===== config.mk =====
export PLATFORM = asap7
export DESIGN_NAME = wb_seq_ctrl_flat
export DESIGN_NICKNAME = d
export VERILOG_FILES = /design/src/rtl/sisc_wb_pkg.sv /design/src/rtl/wb_seq_ctrl_if.sv /design/src/rtl/wb_seq_ctrl.sv /design/src/flat_wrapper.sv
export SDC_FILE = /design/constraint.sdc
export NUM_CORES = 1
export LEC_CHECK = 0
export BUFFER_PORTS_ARGS = -buffer_cell BUFx3_ASAP7_75t_R
export CAP_MARGIN = 15
export CORE_MARGIN = 1.5
export CORE_UTILIZATION = 53
export CORNER = BC
export CTS_CLUSTER_DIAMETER = 5
export CTS_CLUSTER_SIZE = 25
export DETAILED_ROUTE_END_ITERATION = 10
export PLACE_DENSITY = 0.83
export SYNTH_ARGS = -nofsm -noshare
export SYNTH_HDL_FRONTEND = slang
export SYNTH_SLANG_ARGS = --single-unit
export TNS_END_PERCENT = 30

===== constraint.sdc =====
# times in ps, capacitances in fF
create_clock -name clk -period 200 [get_ports clk]
set_input_delay 30 -clock clk [delete_from_list [all_inputs] [get_ports clk]]
set_output_delay 30 -clock clk [all_outputs]
set_load 10 [all_outputs]

===== src/rtl/sisc_wb_pkg.sv =====
// Shared write-back types: command codes, mux-select constants, sequencer state encodings.
// No logic, so no latency.
// No backpressure; types only.
package sisc_wb_pkg;

    // Write-back command carried on wb_type
    typedef enum logic [1:0] {
        WB_NONE = 2'd0,
        WB_ALU  = 2'd1,
        WB_MEM  = 2'd2,
        WB_SWAP = 2'd3
    } wb_type_e;

    // Select codes for the 32-bit 4:1 write-back data mux
    localparam logic [1:0] SEL_ALU    = 2'd0;
    localparam logic [1:0] SEL_MEM    = 2'd1;
    localparam logic [1:0] SEL_SWAP_A = 2'd2;
    localparam logic [1:0] SEL_SWAP_B = 2'd3;

    // Sequencer states; SW1 writes swap_b to rd_a, SW2 writes swap_a to rd_b
    typedef enum logic [1:0] {
        ST_IDLE = 2'd0,
        ST_WB   = 2'd1,
        ST_SW1  = 2'd2,
        ST_SW2  = 2'd3
    } wb_state_e;

endpackage


===== src/rtl/wb_seq_ctrl_if.sv =====
// Bundle between control unit, write-back sequencer and register-file write port.
// Wires only, no latency.
// wb_req/wb_ready is a valid-ready handshake; the register-file side has no backpressure.
interface wb_seq_ctrl_if
    import sisc_wb_pkg::*;
#(
    parameter int AW = 4
);
    logic          wb_req;
    logic          wb_ready;
    wb_type_e      wb_type;
    logic [AW-1:0] rd_a;
    logic [AW-1:0] rd_b;
    logic [1:0]    mux_sel;
    logic          rf_we;
    logic [AW-1:0] rf_waddr;
    logic          swap_hold;
    logic          wb_done;

    // Control-unit side: issues commands, observes the write-back outputs
    modport master (
        output wb_req, wb_type, rd_a, rd_b,
        input  wb_ready, mux_sel, rf_we, rf_waddr, swap_hold, wb_done
    );

    // Sequencer side
    modport slave (
        input  wb_req, wb_type, rd_a, rd_b,
        output wb_ready, mux_sel, rf_we, rf_waddr, swap_hold, wb_done
    );
endinterface


===== src/rtl/wb_seq_ctrl.sv =====
// Write-back sequencer: turns ALU/MEM/NONE/SWAP commands into register-file writes and mux selects.
// Latency 1 cycle (command accepted at edge k drives outputs in cycle k+1); SWAP occupies 2 cycles.
// wb_ready drops only in SW1, giving 1 single write per cycle and 1 SWAP per 2 cycles.
module wb_seq_ctrl
    import sisc_wb_pkg::*;
#(
    parameter int AW         = 4,
    parameter bit R0_PROTECT = 1'b1
) (
    input  logic         clk,
    input  logic         rst,
    wb_seq_ctrl_if.slave bus
);

    wb_state_e     state;
    wb_state_e     state_nxt;
    logic          accept;
    logic [AW-1:0] rd_b_q;
    logic [1:0]    mux_sel_q;
    logic          rf_we_q;
    logic [AW-1:0] rf_waddr_q;
    logic          swap_hold_q;
    logic          wb_done_q;

    // A write to R0 is dropped when protection is on; everything else proceeds as usual
    function automatic logic wr_allowed(input logic [AW-1:0] addr);
        return !(R0_PROTECT && (addr == '0));
    endfunction

    // Ready whenever the next cycle is free; SW1 always continues into SW2
    assign bus.wb_ready = !rst && (state != ST_SW1);
    assign accept       = bus.wb_req && bus.wb_ready;

    // Next-state selection
    always_comb begin
        state_nxt = ST_IDLE;
        if (state == ST_SW1) begin
            state_nxt = ST_SW2;
        end else if (accept) begin
            state_nxt = (bus.wb_type == WB_SWAP) ? ST_SW1 : ST_WB;
        end
    end

    // State register plus registered outputs describing the cycle being entered
    always_ff @(posedge clk) begin
        if (rst) begin
            state       <= ST_IDLE;
            rd_b_q      <= '0;
            mux_sel_q   <= SEL_ALU;
            rf_we_q     <= 1'b0;
            rf_waddr_q  <= '0;
            swap_hold_q <= 1'b0;
            wb_done_q   <= 1'b0;
        end else begin
            state <= state_nxt;
            if (state == ST_SW1) begin
                // Second half of SWAP: swap_a goes to the latched rd_b
                mux_sel_q   <= SEL_SWAP_A;
                rf_waddr_q  <= rd_b_q;
                rf_we_q     <= wr_allowed(rd_b_q);
                swap_hold_q <= 1'b1;
                wb_done_q   <= 1'b1;
            end else if (accept && (bus.wb_type == WB_SWAP)) begin
                // First half of SWAP: swap_b goes to rd_a
                rd_b_q      <= bus.rd_b;
                mux_sel_q   <= SEL_SWAP_B;
                rf_waddr_q  <= bus.rd_a;
                rf_we_q     <= wr_allowed(bus.rd_a);
                swap_hold_q <= 1'b1;
                wb_done_q   <= 1'b0;
            end else if (accept) begin
                mux_sel_q   <= (bus.wb_type == WB_MEM) ? SEL_MEM : SEL_ALU;
                rf_waddr_q  <= bus.rd_a;
                rf_we_q     <= (bus.wb_type != WB_NONE) && wr_allowed(bus.rd_a);
                swap_hold_q <= 1'b0;
                wb_done_q   <= 1'b1;
            end else begin
                // Idle: mux_sel and rf_waddr keep their last value
                rf_we_q     <= 1'b0;
                swap_hold_q <= 1'b0;
                wb_done_q   <= 1'b0;
            end
        end
    end

    assign bus.mux_sel   = mux_sel_q;
    assign bus.rf_we     = rf_we_q;
    assign bus.rf_waddr  = rf_waddr_q;
    assign bus.swap_hold = swap_hold_q;
    assign bus.wb_done   = wb_done_q;

endmodule


===== src/flat_wrapper.sv =====
// flat-port wrapper written by rule: the top's interface ports become plain ports
module wb_seq_ctrl_flat import sisc_wb_pkg::*;
#(
    parameter int AW         = 4,
    parameter bit R0_PROTECT = 1'b1
)
  (clk, rst, bus_wb_req, bus_wb_type, bus_rd_a, bus_rd_b, bus_wb_ready, bus_mux_sel, bus_rf_we, bus_rf_waddr, bus_swap_hold, bus_wb_done);
  wb_seq_ctrl_if #(.AW(AW)) bus_i ();
  input  logic clk;
  input  logic rst;
  input wire logic [$bits(bus_i.wb_req)-1:0] bus_wb_req;
  input wire logic [$bits(bus_i.wb_type)-1:0] bus_wb_type;
  input wire logic [$bits(bus_i.rd_a)-1:0] bus_rd_a;
  input wire logic [$bits(bus_i.rd_b)-1:0] bus_rd_b;
  output wire logic [$bits(bus_i.wb_ready)-1:0] bus_wb_ready;
  output wire logic [$bits(bus_i.mux_sel)-1:0] bus_mux_sel;
  output wire logic [$bits(bus_i.rf_we)-1:0] bus_rf_we;
  output wire logic [$bits(bus_i.rf_waddr)-1:0] bus_rf_waddr;
  output wire logic [$bits(bus_i.swap_hold)-1:0] bus_swap_hold;
  output wire logic [$bits(bus_i.wb_done)-1:0] bus_wb_done;
  assign bus_i.wb_req = bus_wb_req;
  assign bus_i.wb_type = bus_wb_type;
  assign bus_i.rd_a = bus_rd_a;
  assign bus_i.rd_b = bus_rd_b;
  assign bus_wb_ready = bus_i.wb_ready;
  assign bus_mux_sel = bus_i.mux_sel;
  assign bus_rf_we = bus_i.rf_we;
  assign bus_rf_waddr = bus_i.rf_waddr;
  assign bus_swap_hold = bus_i.swap_hold;
  assign bus_wb_done = bus_i.wb_done;
  wb_seq_ctrl #(.AW(AW), .R0_PROTECT(R0_PROTECT)) u_core (.clk(clk), .rst(rst), .bus(bus_i));
endmodule

==> results by group, run 1 <==
Final layout
  – Share of layout cells above drive strength 1: 41.5%
  – Syn-to-layout area delta: 29.5%
  – Fin util: 75.8%
  – N_diodes: 0
  – Final net count: 108

Power and ir drop
  – LEAKAGE: 6.76 nW
  – Sequential share of power: 48.6%
  – Clock Power Share: 26.2%
  – Pwr Density: 18,800 nW/um^2
  – Max VDD drop: 3.99 mV
  – Sw Share: 30.6%
  – P_sw: 0.0675 mW
  – Internal: 0.153 mW
  – Logic gate share of total power: 25.2%

Clock network
  – Cts bufs inserted: 3
  – Max clock buf depth: 2
  – CTS clock-pin slew for the worst setup and hold paths: 17 ps
  – Setup bufs post-CTS: 0
  – Clk sinks: 13
  – Hold-fix buffers at CTS: 0
  – Post-CTS resize count: 0
  – H-Tree Depth: 1
  – Clock root buffer: BUFx2
  – Worst-skew pair later-pin latency: 30 ps
  – TritonCTS clock tree: built

Outcome
  – Status: completed

Critical path
  – Crit Path Class: reg -> out
  – R2r setup slk: 66 ps
  – CP max FO: 4
  – R2r startpoint: u_core.bus.swap_hold
  – Critical path endpoint category: output pin
  – CP Launch Type: flip-flop
  – Worst Path Required: 170 ps
  – Crit. Startpoint: u_core.bus.wb_done
  – Crit path DAT: 137 ps

STA
  – RSZ-0062 raised after global routing: no
  – Setup Skew: 1.73 ps
  – Slew Viols, Final: 0
  – Tcrit/Tclk final: 83.7%
  – Rel. slew slack: 86.8%
  – Fin. Hold Viols: 0
  – Worst slew pin tran: 42.4 ps
  – Final Setup Violations: 0
  – Min cycle time layout: 167 ps
  – FMAX: 5980 MHz
  – Final TNS setup: 0 ps

Placement
  – GP Congestion: 0.486
  – Port buffer count: 22
  – Detailed Place HPWL: 137 um

Synthesis
  – XOR/XNOR share of the synthesized area: 0%
  – Adder-Cell Fraction of Synth Area: 0%
  – Largest family of logic cells by synthesized area: compound AO/OA/AOI/OAI gates
  – Simple-Gate Fraction of Synth Area: 18.6%
  – Compound-Gate Fraction of Synth Area: 28.4%
  – Synth Area per Inst: 0.128 um^2
  – Sequential fraction of the synthesis area: 41.7%
  – Cells after synthesis: 71
  – Cell area after synthesis: 9.08 um^2
  – FF+latch count, synth: 13
  – Syn Nets: 84
  – Count of cell types in the netlist: 19
  – Yosys synthesis warning count: 1

Hold path
  – Hold WC Path Type: in -> reg
  – Hold Crit Start: bus_rd_b[0]

Global routing
  – Gr ovfl total: 0
  – Gr usage total: 4.37%
  – Largest net degree at the start of global routing: 12
  – Vias in the first global route: 618
  – First-pass GRT wire length: 285 um

Detailed routing
  – DR vias: 674
  – Via density: 5.52
  – DRT Pass-1 Iters: 2
  – Per-cell routed wire length: 1.36 um
  – Post-route ant nets: 0
  – Final WL: 166 um
  – Starting DRC count in detailed routing: 7
  – Remaining DRCs: 0

Die
  – DIE WIDTH: 7.14 um
  – Chip height: 7.14 um
  – Num ports: 23
  – Die footprint: 51.0 um^2
  – Initial Utilization: 58.6%
  – Row cnt: 14
  – Core area: 15.5 um^2

Run
  – Max Cap Violations: 0
==> cell type report <==
type / count / area, um^2
clock buffer: 4 / 0.292
timing repair buffer: 22 / 1.92
multi-input combinational: 40 / 4.27
fill: 86 / 3.75
tap: 28 / 0.816
inverter: 15 / 0.671
sequential: 13 / 3.79
==> state kept, by name (all words and copies together), names as in the netlist <==
name                  count
u_core.bus.swap_hold      1
u_core.bus.mux_sel        2
u_core.bus.rf_waddr       4
u_core.bus.wb_done        1
u_core.bus.rf_we          1
u_core.rd_b_q             4
==> placed cells by master (no fill, tap or decap) <==
cell / Yosys / routed
AND3x2: 1 / 1
DFFHQNx1: 13 / 13
AOI211x1: 3 / 3
OA21x2: 3 / 3
OR3x1: 5 / 5
BUFx2: 0 / 4
OA211x2: 6 / 6
BUFx3: 1 / 22
AO21x1: 4 / 4
OR4x1: 1 / 1
NAND2x1: 7 / 7
INVx2: 1 / 1
OAI21x1: 4 / 4
NOR3x1: 1 / 1
AOI21x1: 2 / 2
AND4x1: 1 / 1
INVx1: 14 / 14
AND2x2: 2 / 2
==> through the flow <==
step / hold slack [ps] / total power [mW] / std cells / setup slack, ps / instance area [um^2]
after global routing: 7.88 / 0.227 / 122 / 27.6 / 11.8
final: 8.99 / 0.221 / 122 / 32.7 / 11.8
after CTS: 8.51 / 0.222 / 122 / 32.5 / 11.8
after global placement: 41.9 / 0.166 / 118 / 55.4 / 11.5
after floorplan: 31.3 / 0.151 / 71 / 29.5 / 9.08
after detailed placement: 42.4 / 0.166 / 118 / 54.1 / 11.5
==> layer usage <==
metal / vias up / GRT usage (%) / routed length, um
M6: 0 / 0 / 0
M7: - / 0 / 0
M5: 0 / 2.18 / 8
M3: 37 / 7.82 / 74
M1: 282 / - / -
M4: 13 / 2.06 / 15
M2: 342 / 9.46 / 67
==> synth_stat cells <==
cell type	n	area, um^2
AND2x2	2	0.175
AND3x2	1	0.102
AND4x1	1	0.102
AO21x1	4	0.350
AOI211x1	3	0.525
AOI21x1	2	0.233
BUFx3	1	0.0875
BUFx4f	1	0.117
BUFx6f	1	0.146
DFFHQNx1	13	3.79
INVx1	14	0.612
INVx2	1	0.0583
NAND2x1	7	0.612
NOR3x1	1	0.160
OA211x2	6	0.700
OA21x2	3	0.306
OAI21x1	4	0.467
OR3x1	5	0.437
OR4x1	1	0.102
==> worst max-delay path: stages, from the launching register on <==
cell      delay [ps]
DFFHQNx1          43
INVx1             16
OA21x2            24
BUFx3             22
==> cell families after synthesis <==
logic type | Yosys count
simple gates | 18
flops | 13
compound gates | 22
buf+inv | 18
==> final timing paths <==
check | end | cells past startpoint
setup / recovery | bus_wb_ready | 3
hold / removal | u_core.rd_b_q[0] | 3
setup reg to reg | u_core.bus.rf_waddr[3] | 4
hold reg to reg | u_core.bus.rf_waddr[1] | 1
==> power groups by stage <==
stage          logic [mW]  clock network (mW)  registers (mW)
3_3_place_gp       0.0555                   0           0.111
4_1_cts            0.0559              0.0588           0.107
3_5_place_dp       0.0557                   0           0.111
2_1_floorplan      0.0409                   0           0.110
5_1_grt            0.0574              0.0620           0.108
6_report           0.0556              0.0579           0.107
(Power assumes the default switching activity.)
==> run 2, diff against run 1 <==
--- a/config.mk
+++ b/config.mk
@@ -5,15 +5,16 @@
 export SDC_FILE = /design/constraint.sdc
 export NUM_CORES = 1
 export LEC_CHECK = 0
+export ABC_AREA = 1
 export BUFFER_PORTS_ARGS = -buffer_cell BUFx3_ASAP7_75t_R
 export CAP_MARGIN = 15
 export CORE_MARGIN = 1.5
-export CORE_UTILIZATION = 53
+export CORE_UTILIZATION = 46
 export CORNER = BC
 export CTS_CLUSTER_DIAMETER = 5
 export CTS_CLUSTER_SIZE = 25
 export DETAILED_ROUTE_END_ITERATION = 10
-export PLACE_DENSITY = 0.83
+export PLACE_DENSITY = 0.75
 export SYNTH_ARGS = -nofsm -noshare
 export SYNTH_HDL_FRONTEND = slang
 export SYNTH_SLANG_ARGS = --single-unit
==> constraint.sdc (replaced) <==
# times in ps, capacitances in fF
create_clock -name clk -period 150 [get_ports clk]
set_input_delay 22.5 -clock clk [delete_from_list [all_inputs] [get_ports clk]]
set_output_delay 22.5 -clock clk [all_outputs]
set_load 10 [all_outputs]
==> results by group, run 2 <==
Critical path
  – Slowest CP cell: DFFHQNx1
  – CP max FO: 4
  – R2r setup slk: 6 ps
  – Worst Path Required: 128 ps
  – Crit path DAT: 124 ps
  – Crit Path Class: reg -> out
  – CP Buf/Inv Count: 2
  – CP Launch Type: flip-flop
  – Critical path's top delay family: flip-flops
  – Crit path cell chain: INVx3, AOI21x1, BUFx6f
  – CP max stage delay: 46 ps
  – Critical path endpoint category: output pin

STA
  – Final WS setup: 3.69 ps
  – Rel. slew slack: 88.8%
  – Min cycle time layout: 146 ps
  – Worst slew pin tran: 36.0 ps
  – FMAX: 6830 MHz
  – WHS: 1.99 ps
  – Tcrit/Tclk final: 97.5%
  – Setup Skew: 1.90 ps
  – Slew Viols, Final: 0
  – Final TNS setup: 0 ps
  – Fin. Hold Viols: 0
  – Final Setup Violations: 0

Global routing
  – Gr ovfl total: 0
  – Largest net degree at the start of global routing: 10
  – Gr usage total: 4.55%
  – First-pass GRT wire length: 347 um
  – Vias in the first global route: 792

Synthesis
  – Count leader, synth: NOR2x1
  – Synth Area per Inst: 0.130 um^2
  – Synth top area share: 36.0%
  – Synth area leader: DFFHQNx1
  – Count of cell types in the netlist: 18
  – Cell area after synthesis: 10.5 um^2
  – Commonest cells in the netlist: NOR2x1, DFFHQNx1, OAI21x1
  – FF+latch count, synth: 13
  – Synth Flop Type: DFFHQNx1
  – Cells after synthesis: 81
  – Area contributors post-synth: DFFHQNx1, OAI21x1, NOR2x1
  – Sequential fraction of the synthesis area: 36.0%
  – Syn Nets: 94
  – Yosys synthesis warning count: 1
  – Asr flop ratio synth: 0%

Detailed routing
  – Via density: 5.35
  – Post-route ant nets: 0
  – Per-cell routed wire length: 1.38 um
  – Remaining DRCs: 0
  – DRT Pass-1 Iters: 2
  – Starting DRC count in detailed routing: 16
  – DR vias: 786
  – Final WL: 203 um

Placement
  – Port buffer count: 22
  – Pre-CTS setup slack: 12.1 ps
  – Detailed Place HPWL: 157 um
  – Placed cell count: 138
  – Cell Area, Placed: 13.5 um^2
  – GP Congestion: 0.472

Power and ir drop
  – Tot Pwr: 0.324 mW
  – LEAKAGE: 8.87 nW
  – Max VDD drop: 7.56 mV
  – Pwr Density: 22,500 nW/um^2

Clock network
  – Worst-skew pair later-pin latency: 31 ps
  – CTS clock-pin slew for the worst setup and hold paths: 18 ps
  – Clk sinks: 13
  – Clock root buffer: BUFx2
  – Hold-fix buffers at CTS: 0
  – TritonCTS clock tree: built
  – Max clock buf depth: 2
  – H-Tree Depth: 1
  – Cts bufs inserted: 3

Final layout
  – Syn-to-layout area delta: 36.7%
  – Final instance count without filler cells: 147
  – Share of layout cells above drive strength 1: 45.1%
  – N_diodes: 0
  – Reg area: 3.81 um^2
  – Fin area: 14.4 um^2
  – Area of the multi-input gates: 6.04 um^2
  – Layout fillers: 123
  – Most common cell after layout, fill and taps aside: BUFx3
  – Most frequent cells in the layout: BUFx3, NOR2x1, OAI21x1, DFFHQNx1, INVx1
  – Fin util: 66.0%
  – Final net count: 127

Die
  – Chip height: 7.78 um
  – DIE WIDTH: 7.78 um
  – Initial Utilization: 48.3%
  – Row cnt: 17
  – Die footprint: 60.6 um^2
  – Num ports: 23
  – Core area: 21.8 um^2

Outcome
  – Status: completed

Run
  – Max Cap Violations: 0

Hold path
  – Hold WC Path Type: in -> reg
run 2: what timing repair did:
action | CTS | global route
setup buffers | 4 | 1
setup endpoints to repair | 1 | 2
endpoints found under the hold margin | 0 | 0
pin swaps | 1 | 0
resized for setup | 2 | 3
run 2: metal layers:
| metal | vias to the layer above | track usage (%) | routed length, um |
|---|---|---|---|
| M1 | 320 | - | - |
| M2 | 400 | 8.24 | 74 |
| M3 | 51 | 9.44 | 93 |
| M4 | 15 | 2.71 | 26 |
| M5 | 0 | 1.83 | 9 |
| M6 | 0 | 0 | 0 |
| M7 | - | 0 | 0 |
run 2: layout make-up:
cell class | instances | share of cell area, %
inverters | 11 | 3.85
multi-input cells | 56 | 41.9
flip-flops and latches | 13 | 26.4
well taps | 34 | 6.89
clock buffers | 4 | 2.03
repair buffers | 29 | 18.8
run 2: path summary, 6_finish.rpt:
kind / endpoint / depth (start not counted) / start
setup / recovery: bus_wb_ready / 3 / u_core.bus.swap_hold
hold / removal: u_core.bus.mux_sel[1] / 2 / rst
setup reg to reg: u_core.rd_b_q[0] / 6 / u_core.bus.swap_hold
hold reg to reg: u_core.bus.rf_waddr[3] / 3 / u_core.bus.rf_waddr[3]
run 2: cell families (layout without fill, tap and decap cells):
logic type,Yosys count,in the layout,share of synthesized area [%]
flip-flops,13,13,36.0
buffers and inverters,12,44,6.65
AND/OR/NAND/NOR,33,33,32.1
AO/OA/AOI/OAI,23,23,25.2
run 2: power breakdown:
part | internal, mW | leakage (nW) | switching, mW
clock | 0.0355 | 0.174 | 0.0432
combinational | 0.0392 | 6.54 | 0.0626
sequential | 0.140 | 2.16 | 0.00408
==> run 3, diff against run 2 <==
==> constraint.sdc (replaced) <==
# times in ps, capacitances in fF
create_clock -name clk -period 128 [get_ports clk]
set_input_delay 19.2 -clock clk [delete_from_list [all_inputs] [get_ports clk]]
set_output_delay 19.2 -clock clk [all_outputs]
set_load 10 [all_outputs]
==> results by group, run 3 (same netlist as run 2, synthesis figures left out) <==
Outcome
  – Failing checks: negative setup slack
  – Status: finished, violations left

Final layout
  – Final net count: 142
  – Syn-to-layout area delta: 54.3%
  – Most common cell after layout, fill and taps aside: BUFx3
  – Final instance count without filler cells: 162
  – Share of layout cells above drive strength 1: 54.7%
  – N_diodes: 0
  – Most frequent cells in the layout: BUFx3, NOR2x1, OAI21x1, DFFHQNx1, BUFx2
  – Fin util: 74.5%

Clock network
  – CTS clock-pin slew for the worst setup and hold paths: 18 ps
  – Clk sinks: 13
  – TritonCTS clock tree: built
  – Clock root buffer: BUFx2
  – Cts bufs inserted: 3
  – Max clock buf depth: 2
  – H-Tree Depth: 1
  – Worst-skew pair later-pin latency: 31 ps

STA
  – FMAX: 6690 MHz
  – Setup Skew: 2.00 ps
  – Tcrit/Tclk final: 117%
  – Final WS setup: -21.6 ps
  – Worst slew pin tran: 35.2 ps
  – Rel. slew slack: 89.0%
  – Final Setup Violations: 14
  – Slew Viols, Final: 0
  – Fin. Hold Viols: 0
  – RSZ-0062 raised after global routing: yes
  – Min cycle time layout: 150 ps

Detailed routing
  – Final WL: 215 um
  – Via density: 5.19
  – DR WL M3: 104 um
  – Post-route ant nets: 0
  – M2 WL: 77 um
  – DRT Pass-1 Iters: 2
  – Per-cell routed wire length: 1.33 um
  – Remaining DRCs: 0
  – Routed wl M4: 20 um
  – Starting DRC count in detailed routing: 5
  – DR vias: 840

Global routing
  – Gr usage total: 4.85%
  – Vias in the first global route: 874
  – First-pass GRT wire length: 367 um
  – Largest net degree at the start of global routing: 9
  – Gr ovfl total: 0

Die
  – Num ports: 23
  – Chip height: 7.78 um
  – DIE WIDTH: 7.78 um
  – Core area: 21.8 um^2
  – Row cnt: 17
  – Die footprint: 60.6 um^2
  – Initial Utilization: 48.3%

Critical path
  – CP max FO: 3
  – Crit. Startpoint: u_core.bus.swap_hold
  – Crit Path Class: reg -> out
  – R2r worst-path depth: 8
  – Critical Path Sink: bus_wb_ready
  – Critical path endpoint category: output pin
  – CP Buf/Inv Count: 3
  – Crit path DAT: 130 ps
  – Slowest CP cell: DFFHQNx1
  – Critical path's top delay family: flip-flops
  – CP Launch Type: flip-flop
  – R2r startpoint: u_core.bus.wb_done
  – Worst Path Required: 109 ps
  – R2r setup slk: -19 ps
  – RR Endpoint: u_core.bus.rf_waddr[3]
  – CP max stage delay: 46 ps
  – Critical path depth: 4
  – Crit path cell chain: INVx3, AOI21x1, BUFx3, BUFx6f

Power and ir drop
  – LEAKAGE: 10.8 nW
  – Sw Share: 33.7%
  – Sequential share of power: 42.1%
  – P_sw: 0.135 mW
  – Pwr Density: 24,700 nW/um^2
  – Clock Power Share: 23.4%
  – Tot Pwr: 0.401 mW
  – Internal: 0.265 mW
  – Max VDD drop: 8.52 mV
  – Logic gate share of total power: 34.5%

Placement
  – Placed cell count: 144
  – Port buffer count: 22
  – Detailed Place HPWL: 165 um
  – GP Congestion: 0.474
  – Pre-CTS setup slack: -7.77 ps

Hold path
  – Hold WC Path Type: in -> reg

Run
  – Max Cap Violations: 0
[run 3: cell types whose count changed in the layout (fill, tap and decap cells not counted), sizes merged]
cell / delta
BUF: +15
[run 3: how the worst min path moves through the flow]
| stage | endpoint | slack, ps | start | cells past startpoint |
|---|---|---|---|---|
| after floorplan | u_core.rd_b_q[0] | 23 | bus_rd_b[0] | 2 |
| after global placement | u_core.bus.rf_we | 31 | rst | 2 |
| after detailed placement | u_core.bus.rf_we | 32 | rst | 2 |
| after CTS | u_core.rd_b_q[1] | 0.02 | bus_rd_b[1] | 3 |
| after global routing | u_core.bus.mux_sel[0] | 7 | bus_wb_type[1] | 2 |
| final | u_core.bus.mux_sel[0] | 8 | bus_wb_type[1] | 2 |
[run 3: power by group through the flow]
stage | clock network (mW) | registers, mW | logic, mW
4_1_cts | 0.0938 | 0.168 | 0.132
2_1_floorplan | 0 | 0.174 | 0.0814
6_report | 0.0937 | 0.169 | 0.138
3_5_place_dp | 0 | 0.175 | 0.118
3_3_place_gp | 0 | 0.174 | 0.118
5_1_grt | 0.0991 | 0.169 | 0.143
[run 3: cell type report]
cell class,instances,area (um^2)
fill,128,5.57
timing repair buffer,44,4.36
multi-input combinational,56,6.23
inverter,11,0.569
clock buffer,4,0.292
tap,34,0.991
sequential,13,3.81
[run 3: layer usage]
layer	GRT usage, %	part of all wire (%)	vias up
M7	0	0	-
M6	0	0	0
M5	2.54	6.0	0
M4	2.43	9.3	17
M3	9.54	48	36
M2	9.28	36	437
M1	-	-	350
[run 3: timing repair]
action | CTS | global route
hold buffers | 3 | 2
endpoints found under the setup margin | 11 | 14
endpoints found under the hold margin | 3 | 2
resized for setup | 10 | 7
pin swaps | 2 | 7
setup buffers | 8 | 1
[run 3: through the flow]
stage / instance area (um^2) / TNS [ps] / hold slack, ps
2_1_floorplan: 10.5 / -345 / 23.3
3_3_place_gp: 14.1 / -44.8 / 31.4
3_5_place_dp: 14.1 / -60.7 / 31.6
4_1_cts: 15.7 / -169 / 0.0168
5_1_grt: 16.2 / -310 / 6.68
6_report: 16.2 / -248 / 7.76
[run 3: worst register-to-register path: cells and delay by family (launching register included)]
kind	cells	stage delay [ps]
flip-flops	1	48
AO/OA/AOI/OAI	1	7
buffers and inverters	3	46
AND/OR/NAND/NOR	4	39
